$ cat config.mk
export PLATFORM = asap7
export DESIGN_NAME = comp2_slice_sequencer
export DESIGN_NICKNAME = d
export VERILOG_FILES = /design/src/rtl/comp2_slice_sequencer_pkg.sv /design/src/rtl/comp2_slice.sv /design/src/rtl/comp2_slice_sequencer.sv
export SDC_FILE = /design/constraint.sdc
export NUM_CORES = 1
export LEC_CHECK = 0
export ABC_AREA = 1
export BUFFER_PORTS_ARGS = -buffer_cell BUFx2_ASAP7_75t_R
export CAP_MARGIN = 20
export CORE_MARGIN = 1
export CORE_UTILIZATION = 50
export CORNER = TC
export DETAILED_ROUTE_END_ITERATION = 16
export PLACE_DENSITY = 0.79
export SLEW_MARGIN = 20
export SYNTH_ARGS = -nofsm -noshare
export SYNTH_HDL_FRONTEND = slang
export SYNTH_SLANG_ARGS = --single-unit
$ cat constraint.sdc
# times in ps, capacitances in fF
create_clock -name clk -period 290 [get_ports clk]
set_clock_uncertainty 15 [all_clocks]
set_input_delay 58 -clock clk [delete_from_list [all_inputs] [get_ports clk]]
set_output_delay 58 -clock clk [all_outputs]
set_load 0.5 [all_outputs]
$ cat src/rtl/comp2_slice_sequencer_pkg.sv
// Shared types and constants for the two's-complement slice sequencer.
// Holds the default widths, the state encoding and the requester ids.
package comp2_slice_sequencer_pkg;

  localparam int WIDTH_DEF = 32;
  localparam int SLICE_DEF = 8;

  typedef enum logic [1:0] {
    IDLE = 2'd0,
    RUN  = 2'd1,
    DONE = 2'd2
  } seq_state_t;

  localparam logic ID_MUL = 1'b0;
  localparam logic ID_DIV = 1'b1;

endpackage

$ cat src/rtl/comp2_slice.sv
// Combinational SLICE-bit two's-complement cell chain.
// With cmp=1 it adds cin to the inverted operand; with cmp=0 it passes the operand through.
module comp2_slice
  import comp2_slice_sequencer_pkg::*;
#(
  parameter int SLICE = SLICE_DEF
) (
  input  logic [SLICE-1:0] a,
  input  logic             cin,
  input  logic             cmp,
  output logic [SLICE-1:0] r,
  output logic             cout
);

  logic [SLICE:0]   c;
  logic [SLICE-1:0] x;

  always_comb begin
    c    = '0;
    x    = '0;
    r    = '0;
    // Carry-in is forced to zero for pass-through so a stale carry cannot leak in.
    c[0] = cin & cmp;
    for (int i = 0; i < SLICE; i++) begin
      x[i]   = a[i] ^ cmp;
      r[i]   = x[i] ^ c[i];
      c[i+1] = x[i] & c[i];
    end
    cout = c[SLICE];
  end

endmodule

$ cat src/rtl/comp2_slice_sequencer.sv
// Shares one comp2_slice between two requesters: round-robin accept, then
// WIDTH/SLICE serial passes LSB first, result held on a valid/ready port.
module comp2_slice_sequencer
  import comp2_slice_sequencer_pkg::*;
#(
  parameter int WIDTH = WIDTH_DEF,
  parameter int SLICE = SLICE_DEF
) (
  input  logic             clk,
  input  logic             rst,
  input  logic             req0_valid,
  output logic             req0_ready,
  input  logic [WIDTH-1:0] req0_a,
  input  logic             req0_cmp,
  input  logic             req1_valid,
  output logic             req1_ready,
  input  logic [WIDTH-1:0] req1_a,
  input  logic             req1_cmp,
  output logic             out_valid,
  input  logic             out_ready,
  output logic [WIDTH-1:0] out_r,
  output logic             out_id,
  output logic             out_ovf,
  output logic             busy
);

  localparam int NPASS = WIDTH / SLICE;
  localparam int KW    = (NPASS > 1) ? $clog2(NPASS) : 1;

  seq_state_t       state, state_next;
  logic [WIDTH-1:0] a_q;
  logic [WIDTH-1:0] r_q;
  logic             cmp_q;
  logic             id_q;
  logic             carry_q;
  logic             last_grant_q;
  logic [KW-1:0]    k_q;

  logic             grant;
  logic             accept;
  logic             last_pass;
  logic [SLICE-1:0] slice_a;
  logic [SLICE-1:0] slice_r;
  logic             slice_cout;

  // Round-robin: a lone requester always wins; on contention the one not served last wins.
  always_comb begin
    grant = req1_valid;
    if (req0_valid && req1_valid) grant = ~last_grant_q;
  end

  assign accept     = (state == IDLE) && (req0_valid || req1_valid);
  assign req0_ready = accept && !grant;
  assign req1_ready = accept && grant;

  assign last_pass = (k_q == KW'(NPASS - 1));
  assign slice_a   = a_q[k_q*SLICE +: SLICE];

  comp2_slice #(.SLICE(SLICE)) u_slice (
    .a    (slice_a),
    .cin  (carry_q),
    .cmp  (cmp_q),
    .r    (slice_r),
    .cout (slice_cout)
  );

  always_comb begin
    state_next = state;
    case (state)
      IDLE:    if (accept) state_next = RUN;
      RUN:     if (last_pass) state_next = DONE;
      DONE:    if (out_ready) state_next = IDLE;
      default: state_next = IDLE;
    endcase
  end

  always_ff @(posedge clk) begin
    if (rst) state <= IDLE;
    else     state <= state_next;
  end

  always_ff @(posedge clk) begin
    if (rst) begin
      a_q          <= '0;
      r_q          <= '0;
      cmp_q        <= 1'b0;
      id_q         <= ID_MUL;
      carry_q      <= 1'b0;
      k_q          <= '0;
      last_grant_q <= ID_DIV;
    end else begin
      case (state)
        IDLE: begin
          if (accept) begin
            a_q          <= grant ? req1_a : req0_a;
            cmp_q        <= grant ? req1_cmp : req0_cmp;
            carry_q      <= grant ? req1_cmp : req0_cmp;
            id_q         <= grant;
            last_grant_q <= grant;
            k_q          <= '0;
          end
        end
        RUN: begin
          r_q[k_q*SLICE +: SLICE] <= slice_r;
          carry_q                 <= slice_cout;
          k_q                     <= k_q + 1'b1;
        end
        default: ;
      endcase
    end
  end

  assign out_valid = (state == DONE);
  assign out_r     = r_q;
  assign out_id    = id_q;
  // Only -MIN overflows: the operand and its negation both carry the sign bit.
  assign out_ovf   = cmp_q & a_q[WIDTH-1] & r_q[WIDTH-1];
  assign busy      = (state != IDLE);

endmodule

==> impl_metrics.yaml <==
status:
  status: "finished, violations left"
  violations: "negative setup slack"
clock_tree:
  cts_tree: "done"
  insertion_delay_ps: 64
  root_buffer: "BUFx4"
  cts_buffers: 9
  postCtsHoldBufs: 0
  clk_pin_slew_worst_paths_ps: 26
  clockBufferDepth: 2
  h-tree-depth: 3
  clock-sinks: 72
placed_design:
  place_inst: 699
  dp_hpwl_um: 962.5
  dpl_cell_area_um2: 71.73
  globalplace.congestion: 0.5452
  portBuffers: 108
detailed_routing:
  drt_iter0_drc: 97
  drt-pass1-iter-count: 4
  ant_nets: 0
  drcViolationCount: 0
  detail_route.wl_per_cell_um: 1.715
  wirelength_mm: 1.240
  vias_per_cell: 6.315
  vias: 4566
layout:
  design_area_um2: 75.76
  syn_to_final_growth_pct: 25.87
  final_common_cell: "BUFx2"
  num_antenna_cells: 0
  n_fill_cell: 578
  most-common-layout-cells: "106 x BUFx2, 84 x INVx1, 83 x AO21x1"
  final_nets: 709
  drive_gt1_share_pct: 45.26
  stdcell_count: 723
critical_path:
  critPathTopFamily: "simple AND/OR/NAND/NOR gates"
  critPathLaunchType: "register"
  timing.critical_path.arrival_ps: 363
  cp-end-kind: "register"
  cp_common_cell: "AOI21x1"
  crit_slowest_cell: "DFFHQNx2"
  critPathKind: "reg -> reg"
  path_cells: "BUFx6f > OR2x2 > AOI21x1 > NOR2x1 > INVx2 > NOR2x2 > NAND3x2 > NOR3x2 > NAND3x1 > NAND2x2 > AOI21x1"
  crit_required_ps: 327
  crit_fanout: 5
  max_stage_delay_ps: 76
  worst-path-buf-inv: 2
yosys:
  syn-cell-area_um2: 60.19
  postSynthAreaPerCell_um2: 0.1209
  ys_warn_count: 1
  ys_seq_elements: 72
  synth_cell_types: 31
  syn_nets: 569
  syn_inst: 498
  ys_seq_area_share_pct: 34.88
timing:
  rsz0062_at_grt: "true"
  fin_crit_ps: 326.5
  fin_ws_ps: -36.54
  hold_violations: 0
  clock.fmax_mhz: 3062
  slew_headroom_pct: 71.16
  tightest_slew_ps: 92.28
  finalCritPeriodShare_pct: 112.6
  slew_violations: 0
  setup_viol: 35
power_and_ir_drop:
  vdd_drop_max_mv: 6.007
  p_leak_nw: 71.01
  power_density_mw_per_mm2: 11240
  finalPower_w: 0.0008518
die:
  die_area_um2: 168.2
  row_count: 40
  die_x_um: 12.97
  pin_count: 109
  core_um2: 117.8
  die_h_um: 12.97
  start_util_pct: 51.09
global_routing:
  grt_max_degree: 38
  grt_first_pass_wirelength_mm: 2.041
  grt_overflow: 0
  gr-usage-all-layers_pct: 9.254
  grt_pass1_vias: 4605
run:
  maxCapViolCount: 0
worst_hold_path:
  hp-class: "in -> reg"
-- power by group --
part | switching (W) | internal (W) | leakage, nW
logic | 0.000123 | 0.000122 | 51.5
registers | 0.0000152 | 0.000325 | 16.2
clock network | 0.000120 | 0.000148 | 3.37
-- logic make-up after synthesis --
kind of cell	count (synthesis)	synth area share [%]
xor gates and xnor gates	10	2.665
AOI/OAI and AO/OA	195	33.14
buffers and inverters	121	11.82
and+or+nand+nor	100	17.49
DFF	72	34.88
-- routing by layer --
metal	track usage [%]	wire length, µm
M5	3.262	56
M4	4.044	126
M3	18.38	596
M6	0	0
M2	19.76	460
M7	0	0
-- sequential cells by signal (all words and copies together), names as in the netlist --
register,cells
k_q,2
last_grant_q,1
out_r,32
cmp_q,1
state,2
a_q,32
carry_q,1
out_id,1
-- final cells by class --
class / instances / area [µm²] / area share (%)
multi-input combinational: 305 / 32.48 / 42.88
sequential: 72 / 21.01 / 27.73
timing repair buffer: 158 / 13.09 / 17.28
inverter: 92 / 4.184 / 5.523
tap: 80 / 2.333 / 3.079
clock buffer: 12 / 1.997 / 2.637
clock inverter: 4 / 0.6561 / 0.8661
-- timing repair --
item | CTS | global route
setup buffers | 7 | 2
pin swaps | 12 | 12
endpoints found under the setup margin | 32 | 49
gates resized for setup | 12 | 6
-- Yosys cell counts, drive strengths merged --
library cell   n  area [µm²]
XNOR2          1      0.1604
OA211         14       1.633
XOR2           9       1.443
OR3            3      0.2624
AND2          28       2.449
OAI21         12       1.400
BUF           29       2.989
OA21          37       3.776
NOR3           2      0.4520
AO21          83       7.261
OR2            1     0.08748
DFFHQN        72       21.00
AOI22          3      0.4374
AO32           1      0.1166
INV           92       4.126
NOR2          33       3.295
AO22           5      0.6561
AND3           2      0.1750
NAND3         10       1.735
NAND2         21       2.070
AOI21         40       4.666
-- per-stage QoR --
step	hold slack (ps)	setup TNS (ps)	utilization (%)	setup slack [ps]
2_1_floorplan	49.41	-387.8	-	-29.65
3_3_place_gp	50.92	-690.7	60.89	-35.23
3_5_place_dp	51.26	-869.9	60.89	-42.59
4_1_cts	11.95	-735.4	64.03	-32.47
5_1_grt	10.72	-1136	64.31	-46.49
6_report	12.87	-886.8	64.31	-36.54
-- path summary, 6_finish.rpt --
kind	from	to	slack [ps]	depth (start not counted)
setup reg to reg	k_q[0]	out_r[15]	-37	11
setup / recovery	k_q[0]	out_r[15]	-37	11
hold reg to reg	out_r[18]	out_r[18]	50	2
hold / removal	req1_a[31]	a_q[31]	13	3
-- tightest hold or removal path, stage by stage --
cell    delay [ps]
BUFx2           15
AO21x1          19
AND2x2          18
(Power assumes the default switching activity.)
